File: src/rtl/gain_ramp_pkg.sv
// Shared definitions for the gain slew generator and the mixer top that hosts it.
// Holds the FSM encoding, bus widths, default pacing constants and the step helper.
// No logic lives here; everything is constant or pure function.
package gain_ramp_pkg;

   localparam int GAIN_W   = 8;
   localparam int SAMPLE_W = 16;

   // Defaults shared with the mixer top so every channel slews at the same rate.
   localparam int DEF_STEP_DIV   = 4;
   localparam int DEF_ZC_TIMEOUT = 64;

   typedef enum logic {
      IDLE = 1'b0,
      RAMP = 1'b1
   } state_t;

   typedef logic [GAIN_W-1:0] gain_t;

   // One LSB toward the goal; never overshoots and never wraps because the goal
   // is itself an in-range gain.
   function automatic gain_t step_toward(input gain_t cur, input gain_t goal);
      gain_t res;
      if (goal > cur) begin
         res = cur + gain_t'(1);
      end else if (goal < cur) begin
         res = cur - gain_t'(1);
      end else begin
         res = cur;
      end
      step_toward = res;
   endfunction

endpackage

File: src/rtl/gain_ramp_zc_detect.sv
// Zero-crossing detector: flags a strobed sample that is 0 or flips sign vs the last one.
// Latency: combinational pulse on the qualifying SAMPLE_EN cycle; sign history is registered.
// Backpressure: none, follows the sample strobe. Present only when GAIN_RAMP_ZC_EN is defined.
`ifdef GAIN_RAMP_ZC_EN
module zc_detect
   import gain_ramp_pkg::*;
(
   input  logic                clk,
   input  logic                rst,
   input  logic                sample_en,
   input  logic [SAMPLE_W-1:0] sample,
   output logic                zc
);

   // Sign of the previous strobed sample; 0 means positive, which is also the
   // reset assumption so a first negative sample counts as a crossing.
   logic prev_neg;

   // Track the sign of each strobed sample.
   always_ff @(posedge clk) begin
      if (rst) begin
         prev_neg <= 1'b0;
      end else if (sample_en) begin
         prev_neg <= sample[SAMPLE_W-1];
      end
   end

   // The pulse is combinational so a pending gain step can land on the very
   // sample that crosses, not one sample later.
   assign zc = sample_en &&
               ((sample == '0) || (sample[SAMPLE_W-1] != prev_neg));

endmodule
`endif

File: src/rtl/gain_ramp.sv
// Gain slew generator: walks GAIN toward the (mute-aware) target in 1-LSB steps per STEP_DIV strobes.
// Latency: accept->RAMP same edge; first step on the STEP_DIV-th strobe; GAIN is registered.
// Backpressure: tgt_ready low for the whole ramp. Optional GAIN_RAMP_ZC_EN defers steps to zero crossings.
module gain_ramp
   import gain_ramp_pkg::*;
#(
   parameter int STEP_DIV   = DEF_STEP_DIV,
   parameter int ZC_TIMEOUT = DEF_ZC_TIMEOUT
) (
   input  logic                clk,
   input  logic                rst,
   input  logic                sample_en,
   input  logic [SAMPLE_W-1:0] in,
   input  logic [GAIN_W-1:0]   tgt,
   input  logic                tgt_valid,
   output logic                tgt_ready,
   input  logic                mute,
   output logic [GAIN_W-1:0]   gain,
   output logic                busy,
   output logic                at_tgt
);

   localparam logic [7:0] DIV_LAST = 8'(STEP_DIV - 1);

   state_t     state;
   state_t     state_nxt;
   gain_t      gain_r;
   gain_t      gain_nxt;
   gain_t      tgt_r;
   gain_t      eff;
   logic [7:0] div_cnt;
   logic [7:0] div_nxt;
   logic       accept;
   logic       step;

`ifdef GAIN_RAMP_ZC_EN
   localparam logic [7:0] ZC_LAST = 8'(ZC_TIMEOUT - 1);

   logic       step_due;
   logic       due_nxt;
   logic [7:0] zc_cnt;
   logic [7:0] zc_cnt_nxt;
   logic       zc;

   zc_detect u_zc_detect (
      .clk       (clk),
      .rst       (rst),
      .sample_en (sample_en),
      .sample    (in),
      .zc        (zc)
   );
`else
   // Without zero-cross pacing the sample value and the timeout play no part.
   logic unused_zc;
   assign unused_zc = ^{in, 8'(ZC_TIMEOUT)};
`endif

   // Mute overrides the stored target without disturbing it.
   assign eff    = mute ? '0 : tgt_r;
   assign accept = tgt_valid && tgt_ready;

   assign tgt_ready = (state == IDLE);
   assign busy      = (state == RAMP);
   assign at_tgt    = (gain_r == eff);
   assign gain      = gain_r;

   // Pacing: decide on which strobe a 1-LSB step fires; idle or settled clears it.
   always_comb begin
      step    = 1'b0;
      div_nxt = div_cnt;
`ifdef GAIN_RAMP_ZC_EN
      due_nxt    = step_due;
      zc_cnt_nxt = zc_cnt;
`endif
      if ((state != RAMP) || (gain_r == eff)) begin
         div_nxt = '0;
`ifdef GAIN_RAMP_ZC_EN
         due_nxt    = 1'b0;
         zc_cnt_nxt = '0;
`endif
      end else if (sample_en) begin
`ifdef GAIN_RAMP_ZC_EN
         // A due step waits for a crossing (or the timeout); the divider
         // freezes meanwhile so the step rate is never compressed.
         if (step_due) begin
            if (zc || (zc_cnt == ZC_LAST)) begin
               step       = 1'b1;
               due_nxt    = 1'b0;
               zc_cnt_nxt = '0;
            end else begin
               zc_cnt_nxt = zc_cnt + 8'd1;
            end
         end else if (div_cnt == DIV_LAST) begin
            div_nxt    = '0;
            due_nxt    = 1'b1;
            zc_cnt_nxt = '0;
         end else begin
            div_nxt = div_cnt + 8'd1;
         end
`else
         if (div_cnt == DIV_LAST) begin
            div_nxt = '0;
            step    = 1'b1;
         end else begin
            div_nxt = div_cnt + 8'd1;
         end
`endif
      end
   end

   // Next state and next gain; direction is re-derived from eff on every step.
   always_comb begin
      state_nxt = state;
      gain_nxt  = gain_r;
      case (state)
         IDLE: begin
            // Either eff already moved away (mute toggle) or a fresh target
            // that differs is being accepted on this edge.
            if ((gain_r != eff) || (accept && !mute && (tgt != gain_r))) begin
               state_nxt = RAMP;
            end
         end
         RAMP: begin
            if (gain_r == eff) begin
               // eff came to meet us (mute change) without a step.
               state_nxt = IDLE;
            end else if (step) begin
               gain_nxt = step_toward(gain_r, eff);
               if (gain_nxt == eff) begin
                  state_nxt = IDLE;
               end
            end
         end
         default: state_nxt = IDLE;
      endcase
   end

   // FSM state register.
   always_ff @(posedge clk) begin
      if (rst) begin
         state <= IDLE;
      end else begin
         state <= state_nxt;
      end
   end

   // Datapath registers: applied gain, stored target and pacing counters.
   always_ff @(posedge clk) begin
      if (rst) begin
         gain_r  <= '0;
         tgt_r   <= '0;
         div_cnt <= '0;
      end else begin
         gain_r  <= gain_nxt;
         div_cnt <= div_nxt;
         if (accept) begin
            tgt_r <= tgt;
         end
      end
   end

`ifdef GAIN_RAMP_ZC_EN
   // Zero-cross wait state: pending step flag and strobes waited so far.
   always_ff @(posedge clk) begin
      if (rst) begin
         step_due <= 1'b0;
         zc_cnt   <= '0;
      end else begin
         step_due <= due_nxt;
         zc_cnt   <= zc_cnt_nxt;
      end
   end
`endif

endmodule

File: config.mk
export PLATFORM = asap7
export DESIGN_NAME = gain_ramp
export DESIGN_NICKNAME = d
export VERILOG_FILES = /design/src/rtl/gain_ramp_pkg.sv /design/src/rtl/gain_ramp_zc_detect.sv /design/src/rtl/gain_ramp.sv
export SDC_FILE = /design/constraint.sdc
export NUM_CORES = 1
export LEC_CHECK = 0
export ABC_AREA = 0
export ABC_CLOCK_PERIOD_IN_PS = 380
export BUFFER_PORTS_ARGS = -buffer_cell BUFx2_ASAP7_75t_R
export CORE_ASPECT_RATIO = 0.9
export CORE_MARGIN = 1.2
export CORE_UTILIZATION = 37
export CORNER = BC
export DETAILED_ROUTE_END_ITERATION = 10
export SYNTH_ARGS = -nofsm -noshare
export SYNTH_HDL_FRONTEND = slang
export SYNTH_SLANG_ARGS = --single-unit
File: constraint.sdc
# times in ps, capacitances in fF
create_clock -name clk -period 380 [get_ports clk]
set_input_delay 76 -clock clk [delete_from_list [all_inputs] [get_ports clk]]
set_output_delay 76 -clock clk [all_outputs]
set_load 0.5 [all_outputs]
File: asap7_excerpts/config.mk
# Some lines of asap7/config.mk
# The design's config.mk overrides what is set with ?=.
export DONT_USE_CELLS          = *x1p*_ASAP7* *xp*_ASAP7*
export DONT_USE_CELLS          += SDF* ICG*
export IO_PLACER_H             ?= M4
export IO_PLACER_V             ?= M5
export MIN_ROUTING_LAYER       ?= M2
export MIN_CLK_ROUTING_LAYER   ?= M4
export MAX_ROUTING_LAYER       ?= M7
File: asap7_excerpts/tech.lef
# Some lines of asap7/lef/asap7_tech_1x_201209.lef
LAYER M2
  TYPE ROUTING ;
  DIRECTION HORIZONTAL ;
  WIDTH 0.018 ;
  PITCH 0.045 0.036 ;
END M2
LAYER M3
  TYPE ROUTING ;
  DIRECTION VERTICAL ;
  PITCH 0.036 ;
  WIDTH 0.018 ;
END M3
LAYER M4
  TYPE ROUTING ;
  DIRECTION HORIZONTAL ;
  PITCH 0.048 ;
  WIDTH 0.024 ;
END M4
LAYER M5
  TYPE ROUTING ;
  DIRECTION VERTICAL ;
  PITCH 0.048 ;
  WIDTH 0.024 ;
END M5
LAYER M6
  TYPE ROUTING ;
  DIRECTION HORIZONTAL ;
  PITCH 0.064 ;
  WIDTH 0.032 ;
END M6
LAYER M7
  TYPE ROUTING ;
  DIRECTION VERTICAL ;
  PITCH 0.064 ;
  WIDTH 0.032 ;
  TYPE ROUTING ;
  DIRECTION VERTICAL ;
END M7
# Some lines of asap7/lef/asap7sc7p5t_28_R_1x_220121a.lef
SITE asap7sc7p5t
  CLASS CORE ;
  SIZE 0.054 BY 0.270 ;
END asap7sc7p5t
File: asap7_excerpts/setRC.tcl
# Some lines of asap7/setRC.tcl
# kohm/um and fF/um, for estimates until the routed wires are extracted.
set_layer_rc -layer M2 -resistance 4.62311E-02 -capacitance 1.84542E-01
set_layer_rc -layer M3 -resistance 3.63251E-02 -capacitance 1.53955E-01
set_layer_rc -layer M4 -resistance 2.03083E-02 -capacitance 1.89434E-01
set_layer_rc -layer M5 -resistance 1.93005E-02 -capacitance 1.71593E-01
set_layer_rc -layer M6 -resistance 1.18619E-02 -capacitance 1.76146E-01
set_layer_rc -layer M7 -resistance 1.25311E-02 -capacitance 1.47030E-01
set_wire_rc -signal -resistance 3.23151E-02 -capacitance 1.73323E-01
set_wire_rc -clock -resistance 5.13971E-02 -capacitance 1.44549E-01
File: asap7_excerpts/cells.lib
/* Parts of the Liberty data used for synthesis and timing (excerpt, values as in the source). It
   holds, for a selection of cell families, the type with the most instances after synthesis of run
   1. It also covers part of the worst setup path after synthesis of run 1. Some of that path's arcs
   have their delay table, in full. Where several tables fit an arc's edges, the slowest sets its
   delay; tables that set no delay on this path are left out. Further tables are examples, with
   their first few index points only. Units and nominal conditions, the same in each file, are given
   once. Everything else is left out. */
/* asap7/lib/NLDM/asap7sc7p5t_INVBUF_RVT_FF_nldm_220122.lib.gz */
library (asap7sc7p5t_INVBUF_RVT_FF_nldm_211120) {
  delay_model : table_lookup;
  capacitive_load_unit (1,ff);
  leakage_power_unit : "1pW";
  time_unit : "1ps";
  voltage_unit : "1V";
  nom_temperature : 0;
  nom_voltage : 0.77;
  operating_conditions (PVT_0P77V_0C) {
    process : 1;
    temperature : 0;
    voltage : 0.77;
  }
  lu_table_template (delay_template_7x7_x1) {
    variable_1 : input_net_transition;
    variable_2 : total_output_net_capacitance;
  }
  cell (BUFx12f_ASAP7_75t_R) {
    area : 0.26244;
    pin (Y) {
      direction : output;
      function : "A";
      timing () {
        related_pin : "A";
        timing_sense : positive_unate;
        timing_type : combinational;
        cell_fall (delay_template_7x7_x1) {
          index_1 ("5, 10, 20, 40, 80, 160, 320");
          index_2 ("5.76, 11.52, 23.04, 46.08, 92.16, 184.32, 368.64");
          values ( \
            "12.252, 13.9989, 16.9135, 22.1278, 31.9075, 51.2091, 89.6831", \
            "13.8548, 15.603, 18.5397, 23.7199, 33.5404, 52.8436, 91.3182", \
            "16.8647, 18.6264, 21.5805, 26.7748, 36.5894, 55.8234, 94.3049", \
            "21.2243, 23.0763, 26.1282, 31.413, 41.3017, 60.529, 99.0054", \
            "27.3667, 29.3252, 32.5475, 37.9913, 47.9343, 67.343, 105.668", \
            "35.987, 38.1467, 41.6004, 47.2449, 57.2506, 76.5994, 115.15", \
            "48.4865, 50.9096, 54.6943, 60.816, 71.0482, 90.4158, 128.824" \
          );
        }
      }
    }
    pin (A) {
      direction : input;
      capacitance : 2.60175;
    }
  }
  cell (INVx1_ASAP7_75t_R) {
    area : 0.04374;
    leakage_power () {
      value : 32.6162;
    }
    pin (Y) {
      direction : output;
      function : "!A";
    }
    pin (A) {
      direction : input;
      capacitance : 0.683716;
    }
  }
}
/* asap7/lib/NLDM/asap7sc7p5t_SIMPLE_RVT_FF_nldm_211120.lib.gz */
library (asap7sc7p5t_SIMPLE_RVT_FF_nldm_250407) {
  lu_table_template (delay_template_7x7) {
    variable_1 : input_net_transition;
    variable_2 : total_output_net_capacitance;
  }
  power_lut_template (power_template_7x7) {
    variable_1 : input_transition_time;
    variable_2 : total_output_net_capacitance;
  }
  cell (AND3x1_ASAP7_75t_R) {
    area : 0.08748;
    cell_leakage_power : 64.4823;
    leakage_power () {
      value : 64.4823;
    }
    pin (Y) {
      direction : output;
      function : "(A * B * C)";
    }
    pin (A) {
      direction : input;
      capacitance : 0.653322;
    }
    pin (B) {
      direction : input;
      capacitance : 0.612447;
    }
    pin (C) {
      direction : input;
      capacitance : 0.645417;
    }
  }
  cell (NAND2x1_ASAP7_75t_R) {
    area : 0.08748;
    cell_leakage_power : 73.0228;
    leakage_power () {
      value : 73.0228;
    }
    pin (Y) {
      direction : output;
      function : "(!A) + (!B)";
    }
    pin (A) {
      direction : input;
      capacitance : 1.07898;
    }
    pin (B) {
      direction : input;
      capacitance : 1.08055;
    }
  }
  cell (XNOR2x2_ASAP7_75t_R) {
    area : 0.16038;
    cell_leakage_power : 154.365;
    leakage_power () {
      value : 154.365;
    }
    pin (Y) {
      direction : output;
      function : "(A * B) + (!A * !B)";
      timing () {
        related_pin : "B";
        timing_sense : negative_unate;
        timing_type : combinational;
        when : "!A";
        cell_fall (delay_template_7x7) {
          index_1 ("5, 10, 20, 40, 80, 160, 320");
          index_2 ("1.44, 2.88, 5.76, 11.52, 23.04, 46.08, 92.16");
          values ( \
            "24.56, 27.1547, 31.4057, 38.8004, 52.5193, 79.3931, 132.907", \
            "25.7601, 28.3497, 32.6001, 39.9901, 53.7281, 80.5736, 134.113", \
            "27.6704, 30.2613, 34.5213, 41.9206, 55.6373, 82.525, 136.033", \
            "30.3133, 32.8804, 37.1038, 44.4967, 58.2212, 85.0833, 138.608", \
            "34.0129, 36.5606, 40.8017, 48.1692, 61.8567, 88.7215, 142.259", \
            "38.8308, 41.4018, 45.6585, 53.0398, 66.7461, 93.5975, 147.034", \
            "44.7823, 47.3656, 51.6344, 59.0338, 72.7726, 99.6366, 153.142" \
          );
        }
      }
      internal_power () {
        related_pin : "B";
        rise_power (power_template_7x7) {
          index_1 ("5, 10, 20");
          index_2 ("1.44, 2.88, 5.76");
          values ( \
            "1.28126, 1.30148, 1.31864", \
            "1.26902, 1.28803, 1.30624", \
            "1.2616, 1.28099, 1.29937" \
          );
        }
      }
    }
    pin (A) {
      direction : input;
      capacitance : 1.08224;
    }
    pin (B) {
      direction : input;
      capacitance : 1.01434;
    }
  }
}
/* asap7/lib/NLDM/asap7sc7p5t_SEQ_RVT_FF_nldm_220123.lib */
library (asap7sc7p5t_SEQ_RVT_FF_nldm_220123) {
  power_lut_template (passive_power_template_7x1) {
    variable_1 : input_transition_time;
  }
  cell (DFFHQNx1_ASAP7_75t_R) {
    area : 0.2916;
    leakage_power () {
      value : 150.698;
    }
    pin (QN) {
      direction : output;
      function : "IQN";
    }
    pin (CLK) {
      direction : input;
      capacitance : 0.52201;
      internal_power () {
        when : "(!D * !QN)";
        fall_power (passive_power_template_7x1) {
          index_1 ("5, 10, 20");
          values ( \
            "0.729938, 0.724046, 0.718802" \
          );
        }
      }
    }
    pin (D) {
      direction : input;
      capacitance : 0.62135;
    }
    ff (IQN,IQNN) {
      clocked_on : "CLK";
      next_state : "!D";
    }
  }
}
After elaboration in Yosys (flattened, before gate mapping)
Index checks and enable logic that the tools add are counted.
{"block": "word_totals", "output_inout_bits": 11, "regBits": 25, "in_bits": 29}
{"block": "classes", "n_mux": 15, "magnitude_cmp": 2, "addsub": 3, "eq_ne": 5, "n_reduce_logical": 8, "n_bitwise": 2}
{"operator": "$mux W8", "count": 7}
{"operator": "$add A8 B1 Y8 const B", "count": 2}
{"operator": "$eq A8 B8 Y1", "count": 2}
{"operator": "$ne A8 B8 Y1", "count": 2}
{"operator": "$eq A8 B2 Y1 const B", "count": 1}
{"operator": "$gt A8 B8 Y1", "count": 1}
{"operator": "$lt A8 B8 Y1", "count": 1}
{"operator": "$sub A8 B1 Y8 const B", "count": 1}
{"operator": "$mux W1", "count": 7}
{"operator": "$logic_and A1 B1 Y1", "count": 3}
{"operator": "$reduce_and A3 Y1", "count": 1}
{"operator": "$logic_or A1 B1 Y1", "count": 2}
{"operator": "$not A1 Y1", "count": 2}
{"operator": "$pmux W1 S2", "count": 1}
{"operator": "$reduce_or A2 Y1", "count": 1}
{"operator": "$logic_not A1 Y1", "count": 1}

Logic depth before layout (Yosys ltp)
Gate-level depths: netlist of run 1.
{"block": "logic_depth", "ltp_word": 12, "depth_mapped": 13, "ltp_nobuf": 10}

Worst setup path before layout of run 1
No wires, ideal clock.
{"block": "synth_timing", "kind": "input to register", "from": "in mute", "to": "reg state (netlist: busy)", "t_arrival_ps": 297.1, "t_required_ps": 364.9, "path_stages": 13, "path_buffers": 3, "setup_slack_ps": 67.7, "setup_time_ps": 15.1, "cell_sequence": "BUFx6f BUFx12f AO21x1 NAND2x1 OAI21x1 OA211x2 OA222x2 BUFx6f OR3x1 OAI21x1 XNOR2x2 XNOR2x2 OA31x2"}
{"block": "synth_via", "elab_chain_cells": 12, "elab_cells_between_ends": 22, "cone_classes": "2 x order compare; 3 x eq/ne; 12 x mux; 5 x reduce/logical"}
{"item": "start, declared", "line": "gain_ramp.sv:17", "rtl": "input logic mute,"}
{"item": "$mux W8", "line": "gain_ramp.sv:59", "rtl": "assign eff = mute ? '0 : tgt_r;"}
{"item": "$lt A8 B8 Y1", "line": "gain_ramp_pkg.sv:26", "rtl": "end else if (goal < cur) begin"}
{"item": "$mux W8", "line": "gain_ramp_pkg.sv:26"}
{"item": "$mux W8", "line": "gain_ramp_pkg.sv:24", "rtl": "if (goal > cur) begin"}
{"item": "$mux W8", "line": "gain_ramp.sv:127", "rtl": "end else if (step) begin"}
{"item": "$mux W8", "line": "gain_ramp.sv:124", "rtl": "if (gain_r == eff) begin"}
{"item": "$mux W8", "line": "gain_ramp.sv:115", "rtl": "case (state)"}
{"item": "$eq A8 B8 Y1", "line": "gain_ramp.sv:129", "rtl": "if (gain_nxt == eff) begin"}
{"item": "$mux W1", "line": "gain_ramp.sv:129"}
{"item": "$mux W1", "line": "gain_ramp.sv:127"}
{"item": "$mux W1", "line": "gain_ramp.sv:124"}
{"item": "$pmux W1 S2 (*)", "line": "gain_ramp.sv:115"}
{"item": "end signal, assigned", "line": "gain_ramp.sv:143", "rtl": "state <= state_nxt;"}
{"item": "end, declared", "line": "gain_ramp.sv:25", "rtl": "state_t state;"}
Mark *: on every way between the ends. The rest lies on a longest branch, timed or not. The select of a mux whose other input is x is not followed.
A chain may end at the register's enable or synchronous reset.

Worst setup path in the final report of run 1
{"block": "layout_timing", "from": "reg gain_r[3] (netlist: gain[3])", "to": "reg state (netlist: busy)"}
{"block": "layout_via", "elab_chain_cells": 11, "elab_cells_between_ends": 22, "cone_classes": "2 x add/sub; 2 x order compare; 4 x eq/ne; 11 x mux; 3 x reduce/logical"}
{"item": "start, declared", "line": "gain_ramp.sv:27", "rtl": "gain_t gain_r;"}
{"item": "start signal, assigned", "line": "gain_ramp.sv:154", "rtl": "gain_r <= gain_nxt;"}
{"item": "$sub A8 B1 Y8 / $lt A8 B8 Y1 (equally long branches)", "line": "gain_ramp_pkg.sv:27, gain_ramp_pkg.sv:26"}
{"item": "$mux W8", "line": "gain_ramp_pkg.sv:26"}
{"item": "$mux W8", "line": "gain_ramp_pkg.sv:24"}
{"item": "$mux W8", "line": "gain_ramp.sv:127"}
{"item": "$mux W8", "line": "gain_ramp.sv:124"}
{"item": "$mux W8", "line": "gain_ramp.sv:115"}
{"item": "$eq A8 B8 Y1", "line": "gain_ramp.sv:129"}
{"item": "$mux W1", "line": "gain_ramp.sv:129"}
{"item": "$mux W1", "line": "gain_ramp.sv:127"}
{"item": "$mux W1", "line": "gain_ramp.sv:124"}
{"item": "$pmux W1 S2 (*)", "line": "gain_ramp.sv:115"}
Marks and branches as above.

Cells and area after synthesis of run 1, for the excerpt's cell types
{"lib_cell": "DFFHQNx1", "count": 25, "total_area_um2": 7.290}
{"lib_cell": "INVx1", "count": 23, "total_area_um2": 1.006}
{"lib_cell": "AND3x1", "count": 17, "total_area_um2": 1.487}
{"lib_cell": "NAND2x1", "count": 17, "total_area_um2": 1.487}
{"lib_cell": "XNOR2x2", "count": 12, "total_area_um2": 1.925}
{"lib_cell": "BUFx12f", "count": 1, "total_area_um2": 0.262}
{"lib_cell": "types not in the excerpt (31)", "count": 133, "total_area_um2": 14.667}
{"lib_cell": "total", "count": 228, "total_area_um2": 28.125}

Cell delays on the worst setup path before layout of run 1
No wires, ideal clock.
{"block": "synth_path_start", "kind": "input to register", "input_arrival_ps": 76.0}
{"lib_cell": "BUFx6f", "pins": "A->Y", "edge_in_out": "fall->fall", "input_transition_ps": 0.0, "load_fF": 7.80, "arc_delay_ps": 12.6, "t_out_ps": 88.6}
{"lib_cell": "BUFx12f", "pins": "A->Y", "edge_in_out": "fall->fall", "input_transition_ps": 10.0, "load_fF": 8.06, "arc_delay_ps": 14.5, "t_out_ps": 103.1}
{"lib_cell": "AO21x1", "pins": "A2->Y", "edge_in_out": "fall->fall", "input_transition_ps": 7.6, "load_fF": 1.08, "arc_delay_ps": 15.3, "t_out_ps": 118.4}
{"lib_cell": "NAND2x1", "pins": "B->Y", "edge_in_out": "fall->rise", "input_transition_ps": 9.2, "load_fF": 1.08, "arc_delay_ps": 8.6, "t_out_ps": 127.0}
{"lib_cell": "OAI21x1", "pins": "A2->Y", "edge_in_out": "rise->fall", "input_transition_ps": 12.2, "load_fF": 1.04, "arc_delay_ps": 8.1, "t_out_ps": 135.1}
{"lib_cell": "OA211x2", "pins": "C->Y", "edge_in_out": "fall->fall", "input_transition_ps": 10.3, "load_fF": 0.60, "arc_delay_ps": 27.1, "t_out_ps": 162.2}
{"lib_cell": "OA222x2", "pins": "B1->Y", "edge_in_out": "fall->fall", "input_transition_ps": 9.1, "load_fF": 1.33, "arc_delay_ps": 22.5, "t_out_ps": 184.6}
{"lib_cell": "BUFx6f", "pins": "A->Y", "edge_in_out": "fall->fall", "input_transition_ps": 9.6, "load_fF": 10.60, "arc_delay_ps": 17.2, "t_out_ps": 201.8}
{"lib_cell": "OR3x1", "pins": "C->Y", "edge_in_out": "fall->fall", "input_transition_ps": 12.4, "load_fF": 1.38, "arc_delay_ps": 23.4, "t_out_ps": 225.2}
{"lib_cell": "OAI21x1", "pins": "B->Y", "edge_in_out": "fall->rise", "input_transition_ps": 11.8, "load_fF": 1.59, "arc_delay_ps": 7.7, "t_out_ps": 232.9}
{"lib_cell": "XNOR2x2", "pins": "B->Y", "edge_in_out": "rise->fall", "input_transition_ps": 16.5, "load_fF": 0.92, "arc_delay_ps": 26.1, "t_out_ps": 259.0}
{"lib_cell": "XNOR2x2", "pins": "B->Y", "edge_in_out": "fall->rise", "input_transition_ps": 7.3, "load_fF": 1.16, "arc_delay_ps": 20.5, "t_out_ps": 279.5}
{"lib_cell": "OA31x2", "pins": "A3->Y", "edge_in_out": "rise->rise", "input_transition_ps": 8.1, "load_fF": 0.62, "arc_delay_ps": 17.6, "t_out_ps": 297.1}
{"block": "synth_path_end", "t_arrival_ps": 297.1, "t_required_ps": 364.9, "setup_slack_ps": 67.7}

==> results of run 1 <==
==> registers in the layout (all words and copies together), names as in the netlist <==
register / cells
div_cnt: 8
gain: 8
tgt_r: 8
busy: 1
==> layout by cell type (no fill, tap or decap), drive strengths merged <==
cell and count:
AND3 17, AOI211 1, AOI21 6, OR4 1, OAI22 3, BUF 30, AND2 10, AO22 1
NOR2 8, OA31 1, NOR3 1, NAND2 18, OA222 1, AO32 1, OA211 12, AO21 7
INV 26, OR5 1, AND4 5, XOR2 13, OR3 13, XNOR2 14, DFFHQN 25, OR2 9
OA21 11, OAI21 8
==> worst max-delay path, cell delays in order, from the launching register on <==
cell and delay [ps]:
DFFHQNx1 70, XOR2x2 37, OR3x1 13, OAI21x1 10, OA211x2 28, OA222x2 37, OR3x1 27, OAI21x1 8
XNOR2x2 27, XNOR2x2 21, OA31x2 18
==> final cells by class <==
type,count,share of cell area
multi-input combinational,162,0.587
sequential,25,0.238
clock buffer,4,0.0148
inverter,26,0.0396
timing repair buffer,26,0.0634
tap,60,0.0572
==> per-stage QoR <==
step	total power [uW]	cell area, um2	hold WS (ps)	cells
2_1_floorplan	197	28.1	44.0	228
5_1_grt	270	30.6	48.4	303
3_3_place_gp	203	30.1	45.2	299
4_1_cts	263	30.6	46.9	303
6_report	260	30.6	46.7	303
3_5_place_dp	203	30.1	45.4	299
==> power by group <==
group / internal [uW] / switching (uW)
Combinational: 45.9 / 42.5
Clock: 28.8 / 32.2
Sequential: 105 / 6.17
Total: 179 / 80.9
==> path summary, 6_finish.rpt <==
| check | end | cells past startpoint |
|---|---|---|
| worst max-delay path | busy | 10 |
| worst min-delay path | div_cnt[1] | 2 |
| worst max register to register | busy | 10 |
| worst min register to register | div_cnt[1] | 2 |
==> per-layer routing <==
layer | share of wire | track usage
M2 | 0.50 | 0.120
M3 | 0.44 | 0.0816
M4 | 0.030 | 0.00994
M5 | 0.037 | 0.0164
M6 | 0 | 0
M7 | 0 | 0
==> logic make-up after synthesis <==
kind of cell           Yosys count  share of synthesized area
AO/OA/AOI/OAI                   52                      0.215
AND/OR/NAND/NOR                 83                      0.267
XOR/XNOR                        27                      0.156
buffers and inverters           41                      0.103
flip-flops                      25                      0.259
==> cell usage after synthesis, drive strengths merged, types with 3 or more instances <==
cell,count,area (um2)
AND2,10,0.875
AND3,17,1.49
AND4,5,0.510
AO21,7,0.627
AOI21,6,0.700
BUF,15,1.69
DFFHQN,25,7.29
INV,26,1.21
NAND2,18,1.63
NOR2,8,0.700
OA21,11,1.12
OA211,12,1.40
OAI21,8,0.933
OAI22,3,0.437
OR2,9,0.787
OR3,13,1.15
XNOR2,14,2.27
XOR2,13,2.10
==> results by group, run 1 <==
Run status
  • Outcome: finished clean

Timing
  • Final cycle utilization of the critical path: 0.805
  • Unrepaired setup endpoints after global routing: false
  • Max-slew violations: 0
  • Setup TNS: 0 ps
  • Max frequency: around 3300 MHz
  • Clk_skew: 2.91 ps
  • Hold Fails Final Rpt: 0
  • Slew at the pin closest to its max-slew limit: 109 ps
  • Final setup fails: 0
  • Setup slack after layout: 74.2 ps
  • Period minus WS final: between 300 and 400 ps
  • Relative slew slack: 0.658

Finish
  • Area delta synth->final: 8.71%
  • Final #Nets: ~270
  • Antenna Cells: 0
  • Sequential Area: between 7 and 8 um2
  • Proportion of layout cells with a drive suffix above 1: 0.428
  • Fill cell count: about 410
  • Area occupied by multi-input gates: between 15 and 20 um2
  • Final core occ: 0.414

Global route
  • Global Route Usage Sum: 0.0466
  • Global-route wire length before repair: about 760 um
  • Vias in the first global route: 1,711
  • Total congestion overflow: 0
  • Largest net degree at the start of global routing: 19

Synth
  • Flops & latches, synth: 25
  • Post-Synthesis Cells: 228
  • Post-synthesis cell type count: 37
  • Sequential area share after synthesis: 0.259
  • Syn_area_per_cell: roughly 0.12 um2
  • Syn nets: around 260
  • FFs w/ async S/R, synth: 0
  • Synth Flop Type: DFFHQNx1
  • Synth Cell Area: about 28 um2
  • Yosys warns: 1

Routing
  • Vias per cell: roughly 6.1
  • DR iter-0 viols: 12
  • Average wire per cell in the routed design: approximately 1.5 um
  • Final Routed Wirelength: approximately 460 um
  • DRC viols: 0
  • M3 Wirelength: between 200 and 250 um
  • DRT Pass-1 Iters: 3
  • Routed M2 length: about 230 um
  • Routed vias: ~1,800
  • DR WL M4: roughly 14 um
  • Antenna Violating Nets Remaining: 0

Clock network
  • CTS clock-pin slew for the worst setup and hold paths: around 33 ps
  • Clock latency on the worst-skew pair: between 30 and 40 ps
  • Post-CTS sizing: 0
  • H-Tree Depth: 1
  • Clk sinks: 25
  • CTS tree: built
  • Number of buffers created by CTS: 3
  • Postcts setup bufs: 0
  • CTS Buffer Depth: 2
  • Hold_buf cts: 0
  • Clock root cell: BUFx2

Critical path
  • CP startpoint: gain[3]
  • CP Class: reg2reg
  • Critical-path maximum fanout: 11
  • Crit path capture type: flop
  • Signal arrival time at the worst endpoint: 338 ps
  • Type of origin of the critical path: flop
  • WP data required: approximately 410 ps
  • R2R Setup Slk: approximately 74 ps
  • RR Startpoint: gain[3]

Placed design
  • Port buffer count: 23
  • Dpl hpwl: roughly 370 um
  • Place WS: 40.7 ps
  • Final weighted congestion in routability-driven placement: ~0.55

Floorplan
  • Ports: 40
  • Std cell rows: 30
  • Die H: roughly 11 um
  • Die width: about 12 um
  • Initial Util: 0.380
  • Placeable Area: approximately 74 um2
  • Die area: 124 um2

Power
  • Max VDD drop: about 2 mV
  • Power density of the placed cells: 8510 nW/um2
  • Leakage: approximately 0.02 uW

Hold path
  • Worst hold path type: reg2reg
  • HP Start: div_cnt[1]

Run
  • Maxcap violations: 0
Power figures use the tool's default switching activity.
==> run 2, diff against run 1 <==
ABC_CLOCK_PERIOD_IN_PS = 270   (was 380)
clock period = 270 ps   (was 380 ps; I/O delays follow)
==> results by group, run 2 (synthesized netlist as in run 1, its figures left out) <==
Placed design
  • Dpl hpwl: 425 um (was 368 um)
  • Final weighted congestion in routability-driven placement: 0.526 (was 0.546)
  • Port buffer count: 23 (unchanged)

Clock network
  • Clock root cell: BUFx2 (unchanged)
  • H-Tree Depth: 1 (unchanged)
  • Hold_buf cts: 0 (unchanged)
  • Clk sinks: 25 (unchanged)
  • Number of buffers created by CTS: 3 (unchanged)
  • CTS Buffer Depth: 2 (unchanged)
  • CTS tree: built (unchanged)
  • Clock latency on the worst-skew pair: 39 ps (was 37 ps)
  • CTS clock-pin slew for the worst setup and hold paths: 36 ps (was 33 ps)

Routing
  • DRT Pass-1 Iters: 2 (was 3)
  • Average wire per cell in the routed design: 1.50 um (was 1.53 um)
  • DR iter-0 viols: 34 (was 12)
  • DRC viols: 0 (unchanged)
  • Routed vias: 2,086 (was 1,849)
  • Final Routed Wirelength: 517 um (was 464 um)
  • Antenna Violating Nets Remaining: 0 (unchanged)
  • Vias per cell: 6.05 (was 6.10)

Critical path
  • Crit path capture type: flop (unchanged)
  • Critical-path maximum fanout: 6 (was 11)
  • Crit path max-delay cell type: DFFHQNx1 (unchanged)
  • WP data required: 313 ps (was 412 ps)
  • R2R Setup Slk: -3 ps (was 74 ps)
  • Buf+Inv Stages, Crit Path: 1 (was 0)
  • CP endpoint: busy (unchanged)
  • RR Startpoint: gain[3] (unchanged)
  • Type of origin of the critical path: flop (unchanged)
  • Crit. path cell count: 10 (unchanged)
  • CP startpoint: gain[3] (unchanged)
  • CP cell instances: BUFx3 -> XNOR2x2 -> OAI21x1 -> OA211x2 -> OA222x2 -> NOR3x1 -> AO21x2 -> XOR2x1 -> OR5x1 -> OA31x2 (was XOR2x2 -> OR3x1 -> OAI21x1 -> OA211x2 -> OA222x2 -> OR3x1 -> OAI21x1 -> XNOR2x2 -> XNOR2x2 -> OA31x2)
  • Signal arrival time at the worst endpoint: 316 ps (was 338 ps)
  • CP Class: reg2reg (unchanged)
  • Worst Reg2Reg Path Length in Cells: 10 (unchanged)
  • Reg2reg end: busy (unchanged)
  • CP top delay family: compound AO/OA/AOI/OAI gates (unchanged)
  • Largest stage delay on the critical path: 51 ps (was 70 ps)

Floorplan
  • Placeable Area: 73.9 um2 (unchanged)
  • Die H: 10.7 um (unchanged)
  • Die area: 124 um2 (unchanged)
  • Die width: 11.6 um (unchanged)
  • Std cell rows: 30 (unchanged)
  • Initial Util: 0.380 (unchanged)
  • Ports: 40 (unchanged)

Timing
  • Relative slew slack: 0.870 (was 0.658)
  • Period minus WS final: 273 ps (was 306 ps)
  • Hold Fails Final Rpt: 0 (unchanged)
  • WHS: 33.1 ps (was 46.7 ps)
  • Clk_skew: 3.77 ps (was 2.91 ps)
  • Max frequency: 3660 MHz (was 3270 MHz)
  • Setup slack after layout: -2.91 ps (was 74.2 ps)
  • Max-slew violations: 0 (unchanged)
  • Unrepaired setup endpoints after global routing: true (was false)
  • Slew at the pin closest to its max-slew limit: 41.6 ps (was 109 ps)
  • Final cycle utilization of the critical path: 1.01 (was 0.805)
  • Final setup fails: 1 (was 0)

Run status
  • Outcome: finished, violations left (was finished clean)
  • Failing checks: negative setup slack

Power
  • Max VDD drop: 3.88 mV (was 2.02 mV)
  • Total power: 424 uW (was 260 uW)
  • Leakage: 0.0258 uW (was 0.0201 uW)
  • Power density of the placed cells: 12,200 nW/um2 (was 8510 nW/um2)

Finish
  • Fill cell count: 420 (was 406)
  • Proportion of layout cells with a drive suffix above 1: 0.526 (was 0.428)
  • Commonest non-fill, non-tap cell in the layout: BUFx3 (was BUFx2)
  • Antenna Cells: 0 (unchanged)
  • Area delta synth->final: 23.9% (was 8.71%)
  • Commonest cells after routing, fill and taps aside: 40 x BUFx3, 26 x BUFx2, 24 x DFFHQNx1 (was 26 x BUFx2, 25 x DFFHQNx1, 23 x INVx1)
  • Final core occ: 0.471 (was 0.414)
  • Final #Nets: 315 (was 273)

Global route
  • Vias in the first global route: 1,878 (was 1,711)
  • Global-route wire length before repair: 841 um (was 759 um)
  • Largest net degree at the start of global routing: 18 (was 19)
  • Global Route Usage Sum: 0.0523 (was 0.0466)
  • Total congestion overflow: 0 (unchanged)

Hold path
  • Worst hold path type: in2reg (was reg2reg)

Run
  • Maxcap violations: 0 (unchanged)
## run 2: final cells by class
class	count	area [um2]	area share
Multi-Input combinational cell	162	18.0	0.517
Sequential cell	25	7.30	0.210
Timing Repair Buffer	68	5.90	0.169
Clock buffer	4	0.656	0.0188
Inverter	26	1.21	0.0347
Tap cell	60	1.75	0.0502
## run 2: layer usage
metal  vias up  wire length [um]  global-route usage
M5           0                16              0.0154
M3          63               224              0.0956
M6           0                 0                   0
M2        1134               252               0.132
M4          15                23              0.0115
M1         874                 -                   -
M7           -                 0                   0
## run 2: where the power goes
part	switching, uW	internal [uW]	leakage (uW)
clock	49.6	64.8	0.000587
combinational	68.1	87.7	0.0211
sequential	6.82	147	0.00413
total	125	300	0.0258
## run 2: what timing repair did
item	CTS	global route
endpoints found under the setup margin	3	3
setup buffers	0	1
resized for setup	3	1
pin swaps	9	4
## run 2: metrics by stage
stage | area, um2 | worst slack, ps | instances | setup TNS, ps
2_1_floorplan | 28.3 | -18.0 | 228 | -21.5
3_3_place_gp | 34.1 | -30.0 | 341 | -172
3_5_place_dp | 34.1 | -29.5 | 341 | -173
4_1_cts | 34.7 | -3.63 | 344 | -3.63
5_1_grt | 34.8 | -11.1 | 345 | -18.0
6_report | 34.8 | -2.91 | 345 | -2.91
## run 2: worst min path at each step
stage,endpoint,start,cells after the start
floorplan,div_cnt[1],div_cnt[1],2
detailed placement,div_cnt[1],div_cnt[1],2
global route,tgt_r[5],tgt[5],2
CTS,tgt_r[2],tgt[2],2
global placement,div_cnt[0],div_cnt[0],2
finish,tgt_r[2],tgt[2],2
==> run 3, diff against run 2 <==
ABC_CLOCK_PERIOD_IN_PS = 255   (was 270)
clock period = 255 ps   (was 270 ps; I/O delays follow)
==> results by group, run 3 (synthesized netlist as in run 1, its figures left out) <==
Clock network
  • Number of buffers created by CTS: 3 (unchanged)
  • Clk sinks: 25 (unchanged)
  • CTS tree: built (unchanged)
  • CTS Buffer Depth: 2 (unchanged)
  • Clock root cell: BUFx2 (unchanged)
  • Clock latency on the worst-skew pair: 39 ps (about the same)
  • H-Tree Depth: 1 (unchanged)
  • CTS clock-pin slew for the worst setup and hold paths: 35 ps (was 36 ps)
  • Hold_buf cts: 0 (unchanged)

Global route
  • Global-route wire length before repair: 851 um (was 841 um)
  • Global Route Usage Sum: 0.0533 (was 0.0523)
  • Total congestion overflow: 0 (unchanged)
  • Vias in the first global route: 1,873 (was 1,878)
  • Largest net degree at the start of global routing: 18 (unchanged)

Timing
  • Hold Fails Final Rpt: 0 (unchanged)
  • Max frequency: 3660 MHz (about the same)
  • Slew at the pin closest to its max-slew limit: 41.5 ps (was 41.6 ps)
  • Max-slew violations: 0 (unchanged)
  • Setup slack after layout: -18.1 ps (was -2.91 ps)
  • Clk_skew: 3.93 ps (was 3.77 ps)
  • Final cycle utilization of the critical path: 1.07 (was 1.01)
  • Relative slew slack: 0.870 (about the same)
  • Period minus WS final: 273 ps (about the same)
  • Unrepaired setup endpoints after global routing: true (unchanged)
  • Final setup fails: 7 (was 1)

Critical path
  • Worst Reg2Reg Path Length in Cells: 11 (was 10)
  • RR Startpoint: gain[3] (unchanged)
  • CP cell instances: BUFx3 -> AO21x1 -> NAND2x1 -> OAI21x1 -> OA211x2 -> OA222x2 -> OR3x1 -> OAI21x1 -> XNOR2x2 -> XNOR2x2 -> OA31x2 (was BUFx3 -> XNOR2x2 -> OAI21x1 -> OA211x2 -> OA222x2 -> NOR3x1 -> AO21x2 -> XOR2x1 -> OR5x1 -> OA31x2)
  • Crit path capture type: flop (unchanged)
  • R2R Setup Slk: -18 ps (was -3 ps)
  • Reg2reg end: busy (unchanged)
  • Crit. path cell count: 11 (was 10)
  • Signal arrival time at the worst endpoint: 305 ps (was 316 ps)
  • Largest stage delay on the critical path: 50 ps (was 51 ps)
  • WP data required: 287 ps (was 313 ps)
  • CP top delay family: compound AO/OA/AOI/OAI gates (unchanged)
  • Buf+Inv Stages, Crit Path: 1 (unchanged)
  • CP endpoint: busy (unchanged)
  • Type of origin of the critical path: flop (unchanged)
  • Critical-path maximum fanout: 6 (unchanged)
  • Crit path max-delay cell type: DFFHQNx1 (unchanged)
  • CP Class: reg2reg (unchanged)
  • CP startpoint: gain[3] (unchanged)

Finish
  • Antenna Cells: 0 (unchanged)
  • Commonest cells after routing, fill and taps aside: 48 x BUFx3, 25 x BUFx2, 24 x DFFHQNx1 (was 40 x BUFx3, 26 x BUFx2, 24 x DFFHQNx1)
  • Proportion of layout cells with a drive suffix above 1: 0.540 (was 0.526)
  • Fill cell count: 421 (was 420)
  • Final #Nets: 321 (was 315)
  • Final core occ: 0.475 (was 0.471)
  • Commonest non-fill, non-tap cell in the layout: BUFx3 (unchanged)
  • Area delta synth->final: 24.9% (was 23.9%)

Routing
  • DRT Pass-1 Iters: 4 (was 2)
  • Vias per cell: 5.84 (was 6.05)
  • DR iter-0 viols: 18 (was 34)
  • Antenna Violating Nets Remaining: 0 (unchanged)
  • Routed vias: 2,050 (was 2,086)
  • M3 Wirelength: 221 um (was 224 um)
  • Average wire per cell in the routed design: 1.49 um (was 1.50 um)
  • Routed M2 length: 251 um (was 252 um)
  • Final Routed Wirelength: 522 um (was 517 um)
  • DRC viols: 0 (unchanged)
  • DR WL M4: 32 um (was 23 um)

Power
  • Sw power: 131 uW (was 125 uW)
  • Combinational share of power: 0.400 (was 0.367)
  • Switching share of power: 0.306 (was 0.294)
  • Seq pwr share: 0.381 (was 0.363)
  • Power density of the placed cells: 12,200 nW/um2 (about the same)
  • Leakage: 0.0264 uW (was 0.0258 uW)
  • Clk pwr share: 0.219 (was 0.270)
  • Internal Power: 296 uW (was 300 uW)
  • Max VDD drop: 3.08 mV (was 3.88 mV)

Run
  • Maxcap violations: 0 (unchanged)

Run status
  • Outcome: finished, violations left (unchanged)
  • Failing checks: negative setup slack (unchanged)

Floorplan
  • Die H: 10.7 um (unchanged)
  • Die area: 124 um2 (unchanged)
  • Std cell rows: 30 (unchanged)
  • Ports: 40 (unchanged)
  • Initial Util: 0.380 (unchanged)
  • Placeable Area: 73.9 um2 (unchanged)
  • Die width: 11.6 um (unchanged)

Placed design
  • Dpl hpwl: 426 um (was 425 um)
  • Final weighted congestion in routability-driven placement: 0.550 (was 0.526)
  • Port buffer count: 23 (unchanged)
  • Place WS: -42.3 ps (was -29.5 ps)

Hold path
  • Worst hold path type: in2reg (unchanged)
run 3: per-layer routing:
| layer | up-vias | GRT usage | share of wire |
|---|---|---|---|
| M1 | 885 | - | - |
| M4 | 15 | 0.0109 | 0.061 |
| M6 | 0 | 0 | 0 |
| M7 | - | 0 | 0 |
| M5 | 0 | 0.0174 | 0.031 |
| M3 | 70 | 0.0948 | 0.42 |
| M2 | 1080 | 0.136 | 0.48 |
run 3: repair_timing:
action	CTS	global route
setup buffers	1	0
pin swaps	11	1
hold endpoints to repair	0	0
setup endpoints to repair	9	10
resized for setup	5	2
run 3: worst min path at each step:
stage	start	to	slack, ps	depth (start not counted)
floorplan	div_cnt[1]	div_cnt[1]	44	2
global placement	div_cnt[1]	div_cnt[1]	45	2
detailed placement	div_cnt[1]	div_cnt[1]	46	2
CTS	tgt[1]	tgt_r[1]	30	2
global route	tgt[1]	tgt_r[1]	29	2
finish	tgt[1]	tgt_r[1]	31	2
run 3: cell type report:
type	instances	area [um2]	area share
clock buffer	4	0.452	0.0129
timing repair buffer	74	6.39	0.182
tap	60	1.75	0.0498
sequential	25	7.30	0.208
multi-input combinational	162	18.0	0.513
inverter	26	1.21	0.0344
run 3: power by group through the flow:
stage / Clock (uW) / Sequential [uW] / Combinational (uW)
2_1_floorplan: 0 / 169 / 125
3_3_place_gp: 0 / 169 / 168
3_5_place_dp: 0 / 169 / 168
4_1_cts: 94.5 / 163 / 171
5_1_grt: 98.1 / 164 / 178
6_report: 93.4 / 163 / 171
run 3: stage by stage:
stage	cells	hold WS, ps	setup TNS [ps]	area [um2]	power [uW]
2_1_floorplan	228	44.0	-46.1	28.3	294
3_3_place_gp	346	45.4	-285	34.4	337
3_5_place_dp	346	45.6	-292	34.4	337
4_1_cts	351	30.5	-50.9	35.1	429
5_1_grt	351	29.3	-125	35.1	440
6_report	351	31.1	-55.0	35.1	427
